## config.mk

```make
export PLATFORM = ihp-sg13g2
export DESIGN_NAME = markov_song_generator_flat
export DESIGN_NICKNAME = d
export VERILOG_FILES = /design/src/rtl/markov_song_generator_pkg.sv /design/src/rtl/markov_song_generator_if.sv /design/src/rtl/markov_lfsr16.sv /design/src/rtl/markov_song_generator.sv /design/src/flat_wrapper.sv
export SDC_FILE = /design/constraint.sdc
export NUM_CORES = 1
export LEC_CHECK = 0
export ABC_CLOCK_PERIOD_IN_PS = 5300
export BUFFER_PORTS_ARGS = -buffer_cell sg13g2_buf_2
export CAP_MARGIN = 10
export CORE_ASPECT_RATIO = 0.75
export CORE_UTILIZATION = 58
export DETAILED_ROUTE_END_ITERATION = 8
export GPL_TIMING_DRIVEN = 0
export HOLD_SLACK_MARGIN = 0.06
export PLACE_DENSITY = 0.85
export SLEW_MARGIN = 20
export SYNTH_ARGS = -nofsm -noshare
export SYNTH_HDL_FRONTEND = slang
export SYNTH_HIERARCHICAL = 1
export SYNTH_SLANG_ARGS = --single-unit
```

## constraint.sdc

```tcl
create_clock -name clk -period 5.3 [get_ports clk]
set_clock_uncertainty 0.05 [all_clocks]
set_input_delay 1.325 -clock clk [delete_from_list [all_inputs] [get_ports clk]]
set_output_delay 1.325 -clock clk [all_outputs]
set_load 0.05 [all_outputs]
```

## src/rtl/markov_song_generator_pkg.sv

```systemverilog
// Shared constants, table layout and FSM encoding for the Markov song generator.
// Table entry layout (LSB first): count, context symbols 0..SEQUENCE_LEN-2, successor symbol.
// A symbol is {note, delay}, with the delay in the low bits.
// Also provides the 16-bit Galois LFSR step used by the generator's PRNG.
package markov_song_generator_pkg;

  localparam int unsigned NOTE_BIT_LEN     = 6;
  localparam int unsigned DELAY_BIT_LEN    = 4;
  localparam int unsigned SEQUENCE_LEN     = 2;
  localparam int unsigned SEQ_CNT_BIT_LEN  = 8;
  localparam int unsigned MARKOV_CHAIN_LEN = 16;
  localparam int unsigned SONG_OUTPUT_LEN  = 32;

  localparam int unsigned SYM_BIT_LEN   = NOTE_BIT_LEN + DELAY_BIT_LEN;
  localparam int unsigned CTX_BIT_LEN   = (SEQUENCE_LEN - 1) * SYM_BIT_LEN;
  localparam int unsigned ENTRY_BIT_LEN = SEQUENCE_LEN * SYM_BIT_LEN + SEQ_CNT_BIT_LEN;
  localparam int unsigned TABLE_BIT_LEN = ENTRY_BIT_LEN * MARKOV_CHAIN_LEN;

  // Field offsets inside one table entry.
  localparam int unsigned CNT_OFFSET  = 0;
  localparam int unsigned CTX_OFFSET  = SEQ_CNT_BIT_LEN;
  localparam int unsigned SUCC_OFFSET = SEQ_CNT_BIT_LEN + CTX_BIT_LEN;

  // Sum of all counts fits without overflow.
  localparam int unsigned TOTAL_BIT_LEN    = SEQ_CNT_BIT_LEN + $clog2(MARKOV_CHAIN_LEN);
  localparam int unsigned PROD_BIT_LEN     = 16 + TOTAL_BIT_LEN;
  localparam int unsigned IDX_BIT_LEN      = $clog2(MARKOV_CHAIN_LEN);
  localparam int unsigned SONG_CNT_BIT_LEN = $clog2(SONG_OUTPUT_LEN + 1);

  localparam logic [15:0] LFSR_RESET = 16'hACE1;
  localparam logic [15:0] LFSR_TAPS  = 16'hB400;

  typedef enum logic [2:0] {
    StIdle,
    StScan,
    StDraw,
    StSelect,
    StEmit,
    StFinish
  } gen_state_e;

  // One step of the right-shifting Galois LFSR.
  function automatic logic [15:0] lfsr_step(input logic [15:0] value);
    return {1'b0, value[15:1]} ^ (value[0] ? LFSR_TAPS : 16'h0000);
  endfunction

endpackage

```

## src/rtl/markov_song_generator_if.sv

```systemverilog
// Symbol stream between the generator and the downstream song player.
//   note_out, delay_out : generated symbol, stable while out_valid && !out_ready
//   out_valid           : symbol available
//   out_ready           : downstream accepts
// master = generator side, slave = consumer side.
interface markov_song_generator_if;
  import markov_song_generator_pkg::*;

  logic [NOTE_BIT_LEN-1:0]  note_out;
  logic [DELAY_BIT_LEN-1:0] delay_out;
  logic                     out_valid;
  logic                     out_ready;

  modport master (
    output note_out,
    output delay_out,
    output out_valid,
    input  out_ready
  );

  modport slave (
    input  note_out,
    input  delay_out,
    input  out_valid,
    output out_ready
  );

endinterface

```

## src/rtl/markov_lfsr16.sv

```systemverilog
// 16-bit Galois LFSR (taps 16'hB400) used as the generator's PRNG.
//   clk, reset   : clock, asynchronous active-low reset (resets to 16'hACE1)
//   load_i       : load load_value_i (has priority over enable_i)
//   load_value_i : value to load
//   enable_i     : advance one step
//   value_o      : current LFSR state
module markov_lfsr16
  import markov_song_generator_pkg::*;
(
  input  logic        clk,
  input  logic        reset,
  input  logic        load_i,
  input  logic [15:0] load_value_i,
  input  logic        enable_i,
  output logic [15:0] value_o
);

  logic [15:0] lfsr_q;

  always_ff @(posedge clk or negedge reset) begin
    if (!reset) begin
      lfsr_q <= LFSR_RESET;
    end else if (load_i) begin
      lfsr_q <= load_value_i;
    end else if (enable_i) begin
      lfsr_q <= lfsr_step(lfsr_q);
    end
  end

  assign value_o = lfsr_q;

endmodule

```

## src/rtl/markov_song_generator.sv

```systemverilog
// Markov chain song generator: walks a learned chain table and emits a new song of
// SONG_OUTPUT_LEN (note, delay) symbols, each picked by a count-weighted pseudo-random draw
// among the table entries whose context matches the current context.
//   clk, reset    : clock, asynchronous active-low reset
//   start         : one-cycle pulse, starts a run from IDLE or FINISH
//   seed_context  : initial context (oldest symbol in LSBs), sampled on start
//   lfsr_seed     : PRNG seed (0 selects 16'hACE1), sampled on start
//   markov        : chain table, held stable for the whole run
//   out_if        : symbol stream (master side)
//   done          : high in FINISH until the next start
//   dead_end      : run ended because no entry matched the context
// Optional build macro MARKOV_GEN_DEADEND_RESEED_EN: on a dead end, restart from the seed
// context instead of finishing; only a seed context with no match ends the run.
module markov_song_generator
  import markov_song_generator_pkg::*;
(
  input  logic                      clk,
  input  logic                      reset,
  input  logic                      start,
  input  logic [CTX_BIT_LEN-1:0]    seed_context,
  input  logic [15:0]               lfsr_seed,
  input  logic [TABLE_BIT_LEN-1:0]  markov,
  markov_song_generator_if.master   out_if,
  output logic                      done,
  output logic                      dead_end
);

  gen_state_e                  state_q;
  logic [IDX_BIT_LEN-1:0]      idx_q;
  logic [TOTAL_BIT_LEN-1:0]    total_q;
  logic [TOTAL_BIT_LEN-1:0]    acc_q;
  logic [TOTAL_BIT_LEN-1:0]    r_q;
  logic [CTX_BIT_LEN-1:0]      context_q;
  logic [SONG_CNT_BIT_LEN-1:0] song_cnt_q;
  logic [NOTE_BIT_LEN-1:0]     note_q;
  logic [DELAY_BIT_LEN-1:0]    delay_q;
  logic                        valid_q;
  logic                        done_q;
  logic                        dead_end_q;
`ifdef MARKOV_GEN_DEADEND_RESEED_EN
  logic [CTX_BIT_LEN-1:0]      seed_ctx_q;
  // Current context is the seed context (no symbol emitted since it was loaded).
  logic                        at_seed_q;
`endif

  // Entry currently addressed by the scan/select pointer.
  logic [ENTRY_BIT_LEN-1:0]   entry;
  logic [SEQ_CNT_BIT_LEN-1:0] entry_cnt;
  logic [CTX_BIT_LEN-1:0]     entry_ctx;
  logic [SYM_BIT_LEN-1:0]     entry_succ;
  logic                       entry_hit;
  logic [TOTAL_BIT_LEN-1:0]   entry_weight;
  logic [TOTAL_BIT_LEN-1:0]   total_sum;
  logic [TOTAL_BIT_LEN-1:0]   acc_sum;
  logic                       last_idx;
  logic [IDX_BIT_LEN-1:0]     idx_next;
  logic [TOTAL_BIT_LEN-1:0]   draw_r;
  logic [CTX_BIT_LEN-1:0]     context_shift;
  logic                       start_load;
  logic                       last_song_sym;
  logic [15:0]                lfsr_value;
  logic [15:0]                lfsr_next;
  logic [15:0]                lfsr_load_value;

  assign entry        = markov[idx_q * ENTRY_BIT_LEN +: ENTRY_BIT_LEN];
  assign entry_cnt    = entry[CNT_OFFSET +: SEQ_CNT_BIT_LEN];
  assign entry_ctx    = entry[CTX_OFFSET +: CTX_BIT_LEN];
  assign entry_succ   = entry[SUCC_OFFSET +: SYM_BIT_LEN];
  assign entry_hit    = (entry_cnt != '0) && (entry_ctx == context_q);
  assign entry_weight = entry_hit ? TOTAL_BIT_LEN'(entry_cnt) : '0;
  assign total_sum    = total_q + entry_weight;
  assign acc_sum      = acc_q + entry_weight;
  assign last_idx     = (idx_q == IDX_BIT_LEN'(MARKOV_CHAIN_LEN - 1));
  assign idx_next     = last_idx ? '0 : idx_q + IDX_BIT_LEN'(1);

  // Scale the fresh 16-bit draw into [0, total).
  assign lfsr_next = lfsr_step(lfsr_value);
  assign draw_r    = TOTAL_BIT_LEN'((PROD_BIT_LEN'(lfsr_next) * PROD_BIT_LEN'(total_q)) >> 16);

  // Drop the oldest symbol (LSBs) and append the emitted one at the top.
  assign context_shift = CTX_BIT_LEN'({note_q, delay_q, context_q} >> SYM_BIT_LEN);

  assign start_load      = start && ((state_q == StIdle) || (state_q == StFinish));
  assign lfsr_load_value = (lfsr_seed == 16'h0000) ? LFSR_RESET : lfsr_seed;
  assign last_song_sym   = (song_cnt_q == SONG_CNT_BIT_LEN'(SONG_OUTPUT_LEN - 1));

  markov_lfsr16 u_lfsr (
    .clk          (clk),
    .reset        (reset),
    .load_i       (start_load),
    .load_value_i (lfsr_load_value),
    .enable_i     (state_q == StDraw),
    .value_o      (lfsr_value)
  );

  always_ff @(posedge clk or negedge reset) begin
    if (!reset) begin
      state_q    <= StIdle;
      idx_q      <= '0;
      total_q    <= '0;
      acc_q      <= '0;
      r_q        <= '0;
      context_q  <= '0;
      song_cnt_q <= '0;
      note_q     <= '0;
      delay_q    <= '0;
      valid_q    <= 1'b0;
      done_q     <= 1'b0;
      dead_end_q <= 1'b0;
`ifdef MARKOV_GEN_DEADEND_RESEED_EN
      seed_ctx_q <= '0;
      at_seed_q  <= 1'b0;
`endif
    end else begin
      case (state_q)
        StIdle, StFinish: begin
          if (start_load) begin
            context_q  <= seed_context;
            done_q     <= 1'b0;
            dead_end_q <= 1'b0;
            song_cnt_q <= '0;
            idx_q      <= '0;
            total_q    <= '0;
`ifdef MARKOV_GEN_DEADEND_RESEED_EN
            seed_ctx_q <= seed_context;
            at_seed_q  <= 1'b1;
`endif
            state_q    <= StScan;
          end
        end

        StScan: begin
          total_q <= total_sum;
          idx_q   <= idx_next;
          if (last_idx) begin
            if (total_sum == '0) begin
`ifdef MARKOV_GEN_DEADEND_RESEED_EN
              if (at_seed_q) begin
                done_q     <= 1'b1;
                dead_end_q <= 1'b1;
                state_q    <= StFinish;
              end else begin
                context_q <= seed_ctx_q;
                at_seed_q <= 1'b1;
                total_q   <= '0;
                state_q   <= StScan;
              end
`else
              done_q     <= 1'b1;
              dead_end_q <= 1'b1;
              state_q    <= StFinish;
`endif
            end else begin
              state_q <= StDraw;
            end
          end
        end

        StDraw: begin
          r_q     <= draw_r;
          acc_q   <= '0;
          idx_q   <= '0;
          state_q <= StSelect;
        end

        StSelect: begin
          if (entry_hit && (acc_sum > r_q)) begin
            note_q  <= entry_succ[SYM_BIT_LEN-1:DELAY_BIT_LEN];
            delay_q <= entry_succ[DELAY_BIT_LEN-1:0];
            valid_q <= 1'b1;
            state_q <= StEmit;
          end else begin
            acc_q <= acc_sum;
            idx_q <= idx_next;
            // Only reachable if the table changed mid-run.
            if (last_idx) begin
              done_q     <= 1'b1;
              dead_end_q <= 1'b1;
              state_q    <= StFinish;
            end
          end
        end

        StEmit: begin
          if (out_if.out_ready) begin
            valid_q    <= 1'b0;
            context_q  <= context_shift;
            song_cnt_q <= song_cnt_q + SONG_CNT_BIT_LEN'(1);
            idx_q      <= '0;
            total_q    <= '0;
`ifdef MARKOV_GEN_DEADEND_RESEED_EN
            at_seed_q  <= 1'b0;
`endif
            if (last_song_sym) begin
              done_q  <= 1'b1;
              state_q <= StFinish;
            end else begin
              state_q <= StScan;
            end
          end
        end

        default: state_q <= StIdle;
      endcase
    end
  end

  assign out_if.note_out  = note_q;
  assign out_if.delay_out = delay_q;
  assign out_if.out_valid = valid_q;
  assign done             = done_q;
  assign dead_end         = dead_end_q;

endmodule
```

## src/flat_wrapper.sv

```systemverilog
// flat-port wrapper written by rule: the top's interface ports become plain ports
module markov_song_generator_flat import markov_song_generator_pkg::*;
  (clk, reset, start, seed_context, lfsr_seed, markov, done, dead_end, out_if_note_out, out_if_delay_out, out_if_out_valid, out_if_out_ready);
  markov_song_generator_if out_if_i ();
  input  logic clk;
  input  logic reset;
  input  logic start;
  input  logic [CTX_BIT_LEN-1:0] seed_context;
  input  logic [15:0] lfsr_seed;
  input  logic [TABLE_BIT_LEN-1:0] markov;
  output logic done;
  output logic dead_end;
  output wire logic [$bits(out_if_i.note_out)-1:0] out_if_note_out;
  output wire logic [$bits(out_if_i.delay_out)-1:0] out_if_delay_out;
  output wire logic [$bits(out_if_i.out_valid)-1:0] out_if_out_valid;
  input wire logic [$bits(out_if_i.out_ready)-1:0] out_if_out_ready;
  assign out_if_note_out = out_if_i.note_out;
  assign out_if_delay_out = out_if_i.delay_out;
  assign out_if_out_valid = out_if_i.out_valid;
  assign out_if_i.out_ready = out_if_out_ready;
  markov_song_generator u_core (.clk(clk), .reset(reset), .start(start), .seed_context(seed_context), .lfsr_seed(lfsr_seed), .markov(markov), .out_if(out_if_i), .done(done), .dead_end(dead_end));
endmodule
```

Word-level counts from Yosys, hierarchy flattened
Index checks and enable logic that the tools add are counted.
Widths: inputs -> output; s select.
Word-level totals
  bits in registers: 88
Cells by class
  add/subtract/negate cells: 4
  $mul: 2
  order comparisons: 1
  equality and inequality tests: 17
  shift-type cells: 1
  muxes and demuxes: 41
  bitwise operators: 1
  reduce and logical (&&, ||, !) cells: 26
Operators by type and width (count)
  $shiftx 448x10->28: 1
  $mux 16: 4
  $mux 12: 3
  $pmux 12 s3: 1
  $mul 16x12->28: 1
  $add 12x12->12: 2
  $pmux 12 s2: 1
  $mux 3: 7
  $mux 10: 2
  $pmux 10 s2: 1
  $pmux 4 s5: 1
  $logic_not 16->1: 1
  $mux 4: 4
  $xor 15x16->16: 1
  $pmux 3 s5: 1
  $gt 12x12->1: 1
  $logic_not 12->1: 1
  $mux 6: 2
  $ne 2x1->1 const B: 6
  $pmux 6 s2: 1
  $eq 10x10->1: 1
  $mux 1: 9
  $reduce_and 3->1: 3
  $mux 8: 1
  other kinds (26): 37

Logic depth before layout (Yosys ltp)
Gate-level depths: netlist of the first run.
  depth in word-level cells: 10
  mapped depth: 29
  mapped depth without buffers: 23

Cells and area by module
Netlist of the first run, hierarchy kept.
By module, submodules not included
  markov_song_generator: instances 1, cells an instance 2113, area an instance 28036.2 um^2
  markov_lfsr16: instances 1, cells an instance 85, area an instance 1569.4 um^2

Least setup slack after synthesis of the first run
No wires, ideal clock.
  path type: in2reg
  from: input markov[420]
  to: register u_core.delay_q[0], in the netlist u_core/out_if.delay_out[0]
  setup time: 0.123 ns
  arrival time: 4.182 ns
  setup slack: 0.945 ns
  stages on the path: 26
  path buffers: 6
  path through: mux4_1 > mux2_1 > mux2_1 > buf_4 > a21o_1 > a221oi_1 > o21ai_1 > and2_1 > buf_2 > a22oi_1 > nand2b_2 > o21ai_1 > a21oi_2 > and2_1 > buf_2 > and2_1 > buf_2 > nand2_1 > xor2_1 > a221oi_1 > a22oi_1 > nor3_1 > and2_1 > buf_1 > buf_4 > mux2_1
On the way
  longest elaborated chain between the ends: 8
  elaborated cells between the ends (all ways): 9
Ends and longest elaborated chain
  from (decl): line flat_wrapper.sv:10  | input logic [TABLE_BIT_LEN-1:0] markov;
  $shiftx 448x10->28 (*): line markov_song_generator.sv:65  | assign entry = markov[idx_q * ENTRY_BIT_LEN +: ENTRY_BIT_LEN];
  $eq 10x10->1 / $reduce_bool 8->1 (equally long branches): line markov_song_generator.sv:69  | assign entry_hit = (entry_cnt != '0) && (entry_ctx == context_q);
  $logic_and 1x1->1: line markov_song_generator.sv:69
  $mux 8: line markov_song_generator.sv:70  | assign entry_weight = entry_hit ? TOTAL_BIT_LEN'(entry_cnt) : '0;
  $add 12x12->12: line markov_song_generator.sv:72  | assign acc_sum = acc_q + entry_weight;
  $gt 12x12->1: line markov_song_generator.sv:167  | if (entry_hit && (acc_sum > r_q)) begin
  $logic_and 1x1->1 (*): line markov_song_generator.sv:167
  $reduce_and 2->1 (no line) (*)
  to (signal assigned): line markov_song_generator.sv:169  | delay_q <= entry_succ[DELAY_BIT_LEN-1:0];
  to (decl): line markov_song_generator.sv:36  | logic [DELAY_BIT_LEN-1:0] delay_q;
Every way passes the cells marked *; elsewhere a longest branch is shown, timed or not.
A chain may end at the register's enable or synchronous reset.

Worst setup path after layout of the first run
  from: input markov[421]
  to: register u_core.acc_q[5]
On the way
  longest elaborated chain between the ends: 9
  elaborated cells between the ends (all ways): 12
Ends and longest elaborated chain
  $shiftx 448x10->28 (*): line markov_song_generator.sv:65
  $eq 10x10->1 / $reduce_bool 8->1 (equally long branches): line markov_song_generator.sv:69
  $logic_and 1x1->1: line markov_song_generator.sv:69
  $mux 8: line markov_song_generator.sv:70
  $add 12x12->12: line markov_song_generator.sv:72
  $gt 12x12->1: line markov_song_generator.sv:167
  $logic_and 1x1->1: line markov_song_generator.sv:167
  $ne 2x2->1 (no line)
  $reduce_and 2->1 (no line)
  to (signal assigned): line markov_song_generator.sv:173  | acc_q <= acc_sum;
  to (decl): line markov_song_generator.sv:31  | logic [TOTAL_BIT_LEN-1:0] acc_q;
Every way passes the cells marked *; elsewhere a longest branch is shown, timed or not. The select of a mux whose other input is x is not followed.

==> results of run 1 <==
-- where the power goes --
part / internal (mW) / switching, mW
registers: 1.10 / 0.0760
logic: 1.65 / 1.57
clock network: 0.456 / 0.219
total: 3.21 / 1.86
-- sequential cells by signal, summed over array words and instances (netlist names) --
register / count
u_core/song_cnt_q: 6
u_core/out_if.out_valid: 1
u_core/out_if.delay_out: 4
u_core/done: 1
u_core/dead_end: 1
u_core/context_q: 10
u_core/state_q: 3
u_core/out_if.note_out: 6
u_core/r_q: 12
u_core/total_q: 12
u_core/u_lfsr/value_o: 16
u_core/acc_q: 12
u_core/idx_q: 4
-- logic make-up after synthesis --
kind of cell | after synthesis | synth area share
buffers and inverters | 272 | 0.0928
AOI/OAI and AO/OA | 475 | 0.157
DFF | 88 | 0.146
xor gates and xnor gates | 331 | 0.162
muxes | 188 | 0.205
and+or+nand+nor | 844 | 0.237
-- worst paths after layout --
kind                                  from                    endpoint  cells after the start
max                            markov[421]             u_core/acc_q[5]                     29
min                          u_core/r_q[7]               u_core/r_q[7]                      2
max reg2reg                u_core/idx_q[2]  u_core/out_if.delay_out[1]                     29
min reg2reg                  u_core/r_q[7]               u_core/r_q[7]                      2
max in group asynchronous            reset           u_core/total_q[4]                      5
min in group asynchronous            reset           u_core/state_q[2]                      3
-- final cells by class --
cell class              count  area (sq um)
clock buffers              17           749
multi-input cells        1838         22600
inverters                  62           350
fillers                  2354         14300
clock inverters             8          43.5
flip-flops and latches     88          4310
repair buffers            620          5400
plain buffers             210          2400
-- critical path, delay by kind of cell --
family	cells	cell delay, ns
AO/OA/AOI/OAI	10	1.59
buffers and inverters	8	0.91
multiplexers	3	0.48
AND/OR/NAND/NOR	8	0.92
-- per-layer routing --
layer / share of wire / up-vias / GRT usage / wire length, microns
Metal5: 0.0042 / - / 0.00160 / 401
Metal4: 0.11 / 29 / 0.0295 / 10700
Metal3: 0.43 / 1336 / 0.272 / 41100
Metal2: 0.45 / 9003 / 0.417 / 42900
Metal1: - / 9086 / - / -
-- cell usage in the layout (no fill, tap or decap), drive strengths merged, types with 31 or more instances in the layout --
master and instances:
and2 78, nand3 38, mux2 55, xor2 89, or2 41, nor2b 31
a21oi 147, xnor2 242, nand2b 46, inv 70, o21ai 225, dfrbpq 88
buf 847, a22oi 47, a21o 35, nand2 346, nor2 160, mux4 133
-- per-stage QoR --
| step | setup slack [ns] | utilization | hold slack [ns] |
|---|---|---|---|
| final | 0.227 | 0.714 | 0.247 |
| after global routing | -0.0201 | 0.714 | 0.262 |
| after CTS | 0.0349 | 0.714 | 0.241 |
| after detailed placement | -0.173 | 0.698 | 0.233 |
| after global placement | 0.418 | 0.679 | 0.226 |
| after floorplan | 0.945 | - | 0.212 |
-- repair_timing --
item                                    CTS  global route
gates cloned                              0             0
pin swaps                                 0             2
resized for setup                         2             4
endpoints found under the setup margin    8            18
setup buffers                             0             1
==> results.yml, run 1 <==
run_status:
  status: "finished with violations"
  failed_checks: "fanout limit"
detailed_routing:
  drcViolationCount: 0
  avgViaCountPerCell: 6.84
  vias: 19500
  drt_wl_total_microns: 95100
  post_drt_wl_per_cell_microns: 33.5
  drt_first_pass_iters: 5
  drt-initial-drc-count: 1800
  ant_nets: 0
critical_path:
  cp.required_ns: 5.43
  crit_path_frequent_cell: "buf_2"
  path_class: "input pin to flop"
  cp-start-kind: "input pin"
  regToRegSetupSlack_ns: 0.24
  arrival_ns: 5.20
  crit_fanout: 8
  critPathSlowestCell: "a221oi_1"
  critPathCaptureType: "flop"
  slowest_delay_ns: 0.35
synthesis:
  yosysMostFrequentCell: "nand2_1"
  synth_flop_cell: "dfrbpq_1"
  ys_warn_count: 5
  ys_seq_elements: 88
  synth_nets: 2676
  yosys-top-cells-area: "mux4_1 17%, dfrbpq_1 15%, xnor2_1 12%"
  synth_top_area_frac: 0.171
  synth_area_sq_um: 29600
  yosysUniqueCellTypes: 39
  synth_common_cells: "341 x nand2_1, 242 x xnor2_1, 225 x o21ai_1"
  yosysTopAreaCell: "mux4_1"
  syn_avg_cell_area_sq_um: 13.5
  synthCells: 2198
  ys_seq_area_frac: 0.146
global_routing:
  grt_max_degree: 17
  gr-total-overflow: 0
  grt_pass1_wl_microns: 140000
  antenna_found_initial: 1
  grt_usage: 0.176
  grt_pass1_vias: 18700
floorplan:
  dieArea_sq_um: 68300
  die_w_microns: 296
  die_h_microns: 231
  io_pins: 491
  n_tap_cell: 0
  core-area_sq_um: 50200
  num_rows: 51
  start_util: 0.590
pwr:
  p_per_area_nw_per_um2: 142
  totalPowerFinal_mw: 5.07
  peakVddDrop_mv: 2.36
  p_leak_nw: 1160
placed_design:
  gp_congestion: 0.729
  dpl.hpwl_microns: 82500
  placed_area_sq_um: 35000
  place.port_buffers: 490
  placed_cells: 2817
hold_path:
  min_path_type: "flop to flop"
clocking:
  htree_levels: 4
  clock_latency_ns: 0.30
  cts_made_buffers: 17
  clk_pin_slew_ns: 0.03
  cts_sinks: 88
  cts_hold_buffers: 0
  cts_root_buf: "buf_8"
  clockBufferDepth: 2
  cts_tree: "built"
finish:
  drive_gt1_frac: 0.227
  antennaDiodeCount: 0
  finish.instance_area_sq_um: 35800
  fin_nets: 3315
  finalNonFillerCells: 2843
  areaGrowthSynthToFinish_pct: 20.9
timing:
  slew_viol_final: 0
  tns_ns: 0
  setup_viol: 0
  worst_pin_slew_ns: 0.480
  final_hold_viol_count: 0
  min_period_ns: 5.07
  drv_fanout: 1
  relSlewSlack: 0.809
  fin_crit_sh: 0.957
  fmax_mhz: 197
flow_run:
  maxCapViolations: 0
No activity file was read; power rests on OpenSTA's default activity.
==> run 2: changes to the inputs <==
--- a/config.mk
+++ b/config.mk
@@ -5,15 +5,16 @@
 export SDC_FILE = /design/constraint.sdc
 export NUM_CORES = 1
 export LEC_CHECK = 0
+export ABC_AREA = 1
 export ABC_CLOCK_PERIOD_IN_PS = 5300
 export BUFFER_PORTS_ARGS = -buffer_cell sg13g2_buf_2
 export CAP_MARGIN = 10
 export CORE_ASPECT_RATIO = 0.75
-export CORE_UTILIZATION = 58
+export CORE_UTILIZATION = 57
 export DETAILED_ROUTE_END_ITERATION = 8
 export GPL_TIMING_DRIVEN = 0
 export HOLD_SLACK_MARGIN = 0.06
-export PLACE_DENSITY = 0.85
+export PLACE_DENSITY = 0.84
 export SLEW_MARGIN = 20
 export SYNTH_ARGS = -nofsm -noshare
 export SYNTH_HDL_FRONTEND = slang
==> results.yml, run 2 <==
run_status:
  status: "finished with violations"
  failed_checks: "fanout limit"
critical_path:
  cp.required_ns: 5.42
  slowest_delay_ns: 0.33
  worst_path_dominant_cell_family: "buffers and inverters"
  critPathSlowestCell: "a221oi_1"
  critPathCaptureType: "flop"
  crit_fanout: 8
  cp_num_buf_inv: 17
  cp-start-kind: "flop"
  arrival_ns: 5.03
  crit_path_frequent_cell: "nand2_2"
  path_class: "flop to flop"
timing:
  fin_crit_sh: 0.926
  holdWs_ns: 0.239
  relSlewSlack: 0.863
  fmax_mhz: 204
  min_period_ns: 4.91
  tns_ns: 0
  drv_fanout: 1
  worst_pin_slew_ns: 0.344
  setup_slack_ns: 0.391
  final_hold_viol_count: 0
  rsz0062_at_grt: "false"
  slew_viol_final: 0
  setup_viol: 0
pwr:
  p_leak_nw: 1140
  p_per_area_nw_per_um2: 131
  peakVddDrop_mv: 5.11
clocking:
  cts_made_buffers: 17
  clockBufferDepth: 2
  clk_pin_slew_ns: 0.03
  cts_root_buf: "buf_8"
  clock_latency_ns: 0.30
  cts_hold_buffers: 0
  cts_sinks: 88
  htree_levels: 4
  cts_tree: "built"
detailed_routing:
  post_drt_wl_per_cell_microns: 29.1
  drcViolationCount: 0
  drt_first_pass_iters: 5
  drt_wl_total_microns: 98000
  drt-initial-drc-count: 2328
  avgViaCountPerCell: 6.31
  vias: 21300
  ant_nets: 0
synthesis:
  synth_comb_area_leader: "simple AND/OR/NAND/NOR gates"
  synth_common_cells: "529 x nand2_1, 301 x nand3_1, 253 x nand2b_1"
  synthSimpleGateAreaFrac: 0.421
  yosysUniqueCellTypes: 35
  ys_warn_count: 5
  yosys-top-cells-area: "dfrbpq_1 15%, nand2_1 13%, xnor2_1 10%"
  yosysTopAreaCell: "dfrbpq_1"
  syn_avg_cell_area_sq_um: 10.6
  synth_compound_area_frac: 0.150
  yosysMostFrequentCell: "nand2_1"
  synth_area_sq_um: 28700
  synthCells: 2712
  synth_top_area_frac: 0.150
  synth_nets: 3190
  ys_seq_elements: 88
  ys_seq_area_frac: 0.150
  post_synth_xor_area_fraction: 0.154
  synth_flop_cell: "dfrbpq_1"
  synthMuxAreaShare: 0.00127
placed_design:
  dpl.hpwl_microns: 85000
  dp_slack_ns: -0.0605
  gp_congestion: 0.612
  place.port_buffers: 490
global_routing:
  grt_max_degree: 17
  antenna_found_initial: 0
  gr-total-overflow: 0
  grt_pass1_vias: 20000
  grt_usage: 0.184
  grt_pass1_wl_microns: 143000
finish:
  antennaDiodeCount: 0
  final_core_util: 0.702
  mostFrequentLayoutCell: "buf_2"
  areaGrowthSynthToFinish_pct: 21.9
  final_cell_mix: "536 x buf_2, 529 x nand2_1, 301 x nand3_1, 253 x inv_1, 253 x nand2b_1"
  drive_gt1_frac: 0.198
  fin_nets: 3841
  nFillCells: 2649
  largest_register_ffs: 16
floorplan:
  die_h_microns: 229
  start_util: 0.576
  io_pins: 491
  dieArea_sq_um: 67400
  n_tap_cell: 0
  core-area_sq_um: 49800
  die_w_microns: 294
  num_rows: 51
hold_path:
  min_path_type: "flop to flop"
flow_run:
  maxCapViolations: 0
run 2: path summary, 6_finish.rpt:
kind,cells after the start,from,slack (ns),endpoint
worst max-delay path,48,u_core/idx_q[1],0.39,u_core/acc_q[8]
worst min-delay path,2,u_core/song_cnt_q[3],0.24,u_core/song_cnt_q[3]
worst max register to register,48,u_core/idx_q[1],0.39,u_core/acc_q[8]
worst min register to register,2,u_core/song_cnt_q[3],0.24,u_core/song_cnt_q[3]
max in group asynchronous,5,reset,3.02,u_core/u_lfsr/value_o[1]
min in group asynchronous,2,reset,1.46,u_core/r_q[4]
run 2: timing repair:
action,CTS,global route
setup endpoints to repair,9,30
setup buffers,0,2
gates resized for setup,2,7
pin swaps,0,2
run 2: final cells by class:
type,count,area [sq um],share of cell area
clock inverter,8,43.5,0.00125
multi-input combinational,2214,20800,0.596
buffer,155,2090,0.0598
timing repair buffer,632,5490,0.157
clock buffer,17,749,0.0214
inverter,255,1430,0.0410
sequential,88,4310,0.123
run 2: where the power goes:
part / internal [mW] / switching (mW)
Combinational: 1.02 / 1.62
Clock: 0.456 / 0.226
Sequential: 1.15 / 0.102
Total: 2.62 / 1.95
run 2: per-stage QoR:
stage | cells | power (mW) | cell area, sq um
2_1_floorplan | 2712 | 2.86 | 28700
3_3_place_gp | 3202 | 3.55 | 33100
3_5_place_dp | 3341 | 3.77 | 34100
4_1_cts | 3366 | 4.47 | 34900
5_1_grt | 3369 | 4.80 | 34900
6_report | 3369 | 4.57 | 34900
run 2: layer usage:
metal / global-route usage / up-vias / wire (microns)
Metal2: 0.406 / 9528 / 41000
Metal3: 0.320 / 1527 / 45900
Metal4: 0.0154 / 148 / 9670
Metal1: - / 10100 / -
Metal5: 0.00407 / - / 1470
run 2: logic make-up after synthesis:
family | after synthesis
AO/OA/AOI/OAI | 445
XOR/XNOR | 305
buffers and inverters | 410
flip-flops | 88
multiplexers | 2
AND/OR/NAND/NOR | 1462
run 2: worst min-delay path, delay by kind of cell, from the launching register on:
| family | cells | cell delay [ns] |
|---|---|---|
| AOI/OAI and AO/OA | 1 | 0.05 |
| DFF | 1 | 0.17 |
| and+or+nand+nor | 1 | 0.04 |
==> run 3: changes to the inputs <==
--- a/config.mk
+++ b/config.mk
@@ -10,11 +10,12 @@
 export BUFFER_PORTS_ARGS = -buffer_cell sg13g2_buf_2
 export CAP_MARGIN = 10
 export CORE_ASPECT_RATIO = 0.75
-export CORE_UTILIZATION = 57
+export CORE_UTILIZATION = 30
 export DETAILED_ROUTE_END_ITERATION = 8
+export GPL_ROUTABILITY_DRIVEN = 0
 export GPL_TIMING_DRIVEN = 0
 export HOLD_SLACK_MARGIN = 0.06
-export PLACE_DENSITY = 0.84
+export PLACE_DENSITY = 0.6
 export SLEW_MARGIN = 20
 export SYNTH_ARGS = -nofsm -noshare
 export SYNTH_HDL_FRONTEND = slang
==> results.yml, run 3 (synthesized netlist as in run 2, its figures left out) <==
run_status:
  status: "finished with violations"
  failed_checks: "fanout limit"
detailed_routing:
  avgViaCountPerCell: 5.88
  drt_wl_total_microns: 102000
  drt_first_pass_iters: 5
  drcViolationCount: 0
  drt-initial-drc-count: 1298
  post_drt_wl_per_cell_microns: 30.4
  ant_nets: 0
  vias: 19800
timing:
  rsz0062_at_grt: "false"
  drv_fanout: 1
  worst_pin_slew_ns: 0.366
  relSlewSlack: 0.854
  tns_ns: 0
  min_period_ns: 4.94
  fin_crit_sh: 0.931
  final_hold_viol_count: 0
  fmax_mhz: 203
  slew_viol_final: 0
  setup_viol: 0
placed_design:
  dpl.hpwl_microns: 89100
  place.port_buffers: 490
flow_run:
  maxCapViolations: 0
floorplan:
  start_util: 0.304
  dieArea_sq_um: 119000
  io_pins: 491
  die_h_microns: 303
  num_rows: 70
  n_tap_cell: 0
  die_w_microns: 392
  core-area_sq_um: 94400
critical_path:
  cp.required_ns: 5.33
  critPathCaptureType: "flop"
  r2r_start: "u_core/idx_q[1]"
  cp-start-kind: "flop"
  crit_path_start: "u_core/idx_q[1]"
  path_class: "flop to flop"
  arrival_ns: 4.97
  crit_fanout: 8
  critPathSlowestCell: "buf_1"
  slowest_delay_ns: 0.27
  crit_path_frequent_cell: "nand2_2"
finish:
  antennaDiodeCount: 0
  regArea_sq_um: 4310
  mostFrequentLayoutCell: "buf_2"
  final_core_util: 0.371
  multi_input_area_sq_um: 20800
  nFillCells: 6560
  drive_gt1_frac: 0.199
  largest_register_ffs: 16
  final_cell_mix: "537 x buf_2, 529 x nand2_1, 301 x nand3_1, 253 x inv_1, 253 x nand2b_1"
  fin_nets: 3841
  areaGrowthSynthToFinish_pct: 22.1
clocking:
  htree_levels: 4
  clock_latency_ns: 0.23
  cts_sinks: 88
  clk_pin_slew_ns: 0.03
  cts_tree: "built"
  cts_made_buffers: 17
  clockBufferDepth: 2
  cts_hold_buffers: 0
  cts_root_buf: "buf_16"
pwr:
  p_clk_frac: 0.156
  combPwrFrac: 0.578
  p_seq_frac: 0.267
  sw_frac_of_total: 0.431
  p_leak_nw: 3840
  p_switching_mw: 2.00
  p_per_area_nw_per_um2: 133
  peakVddDrop_mv: 5.06
  power.internal_mw: 2.64
hold_path:
  min_path_type: "flop to flop"
  hp-start: "u_core/song_cnt_q[3]"
global_routing:
  antenna_found_initial: 0
  gr-total-overflow: 0
  grt_max_degree: 17
  grt_usage: 0.109
  grt_pass1_wl_microns: 146000
  grt_pass1_vias: 20200
run 3: area by class of cell:
cell class                      instances  share of cell area
Inverter                              255              0.0409
Clock buffer                           17              0.0220
Sequential cell                        88               0.123
Clock inverter                          8             0.00124
Timing Repair Buffer                  632               0.157
Buffer                                155              0.0597
Multi-Input combinational cell       2214               0.595
run 3: final timing paths:
kind,depth (start not counted),slack (ns),end
min in group asynchronous,3,1.65,u_core/song_cnt_q[4]
max,46,0.36,u_core/acc_q[10]
max reg2reg,46,0.36,u_core/acc_q[10]
max in group asynchronous,5,2.93,u_core/r_q[0]
min reg2reg,2,0.24,u_core/song_cnt_q[3]
min,2,0.24,u_core/song_cnt_q[3]
run 3: critical path: cells and delay by family, from the launching register on:
kind / cells / cell delay (ns)
AO/OA/AOI/OAI: 7 / 0.85
AND/OR/NAND/NOR: 22 / 1.70
XOR/XNOR: 2 / 0.24
buffers and inverters: 15 / 1.74
flip-flops: 1 / 0.21
run 3: metal layers:
metal | routed length [microns] | GRT usage | share of wire | vias to the layer above
Metal1 | - | - | - | 10100
Metal2 | 46800 | 0.233 | 0.46 | 9070
Metal3 | 50100 | 0.198 | 0.49 | 630
Metal4 | 4650 | 0.00345 | 0.045 | 51
Metal5 | 846 | 0.00181 | 0.0083 | -
run 3: repair_timing:
| action | CTS | global route |
|---|---|---|
| resized for setup | 6 | 8 |
| setup endpoints to repair | 17 | 13 |
| pin swaps | 1 | 1 |
| setup buffers | 1 | 0 |
run 3: power by group through the flow:
| stage | clock network [mW] | registers (mW) | logic (mW) |
|---|---|---|---|
| final | 0.724 | 1.24 | 2.68 |
| after global routing | 0.759 | 1.25 | 2.91 |
| after CTS | 0.731 | 1.24 | 2.62 |
| after detailed placement | 0 | 1.25 | 2.60 |
| after global placement | 0 | 1.25 | 2.45 |
| after floorplan | 0 | 1.24 | 1.63 |
run 3: per-stage QoR:
stage	hold slack (ns)	std cells	total power, mW	setup slack (ns)	instance area [sq um]
after floorplan	0.217	2712	2.86	1.24	28700
final	0.242	3369	4.64	0.363	35000
after global routing	0.256	3369	4.92	0.0127	35000
after global placement	0.227	3202	3.70	0.636	33100
after CTS	0.240	3369	4.59	0.0835	35000
after detailed placement	0.232	3343	3.85	-0.392	34100
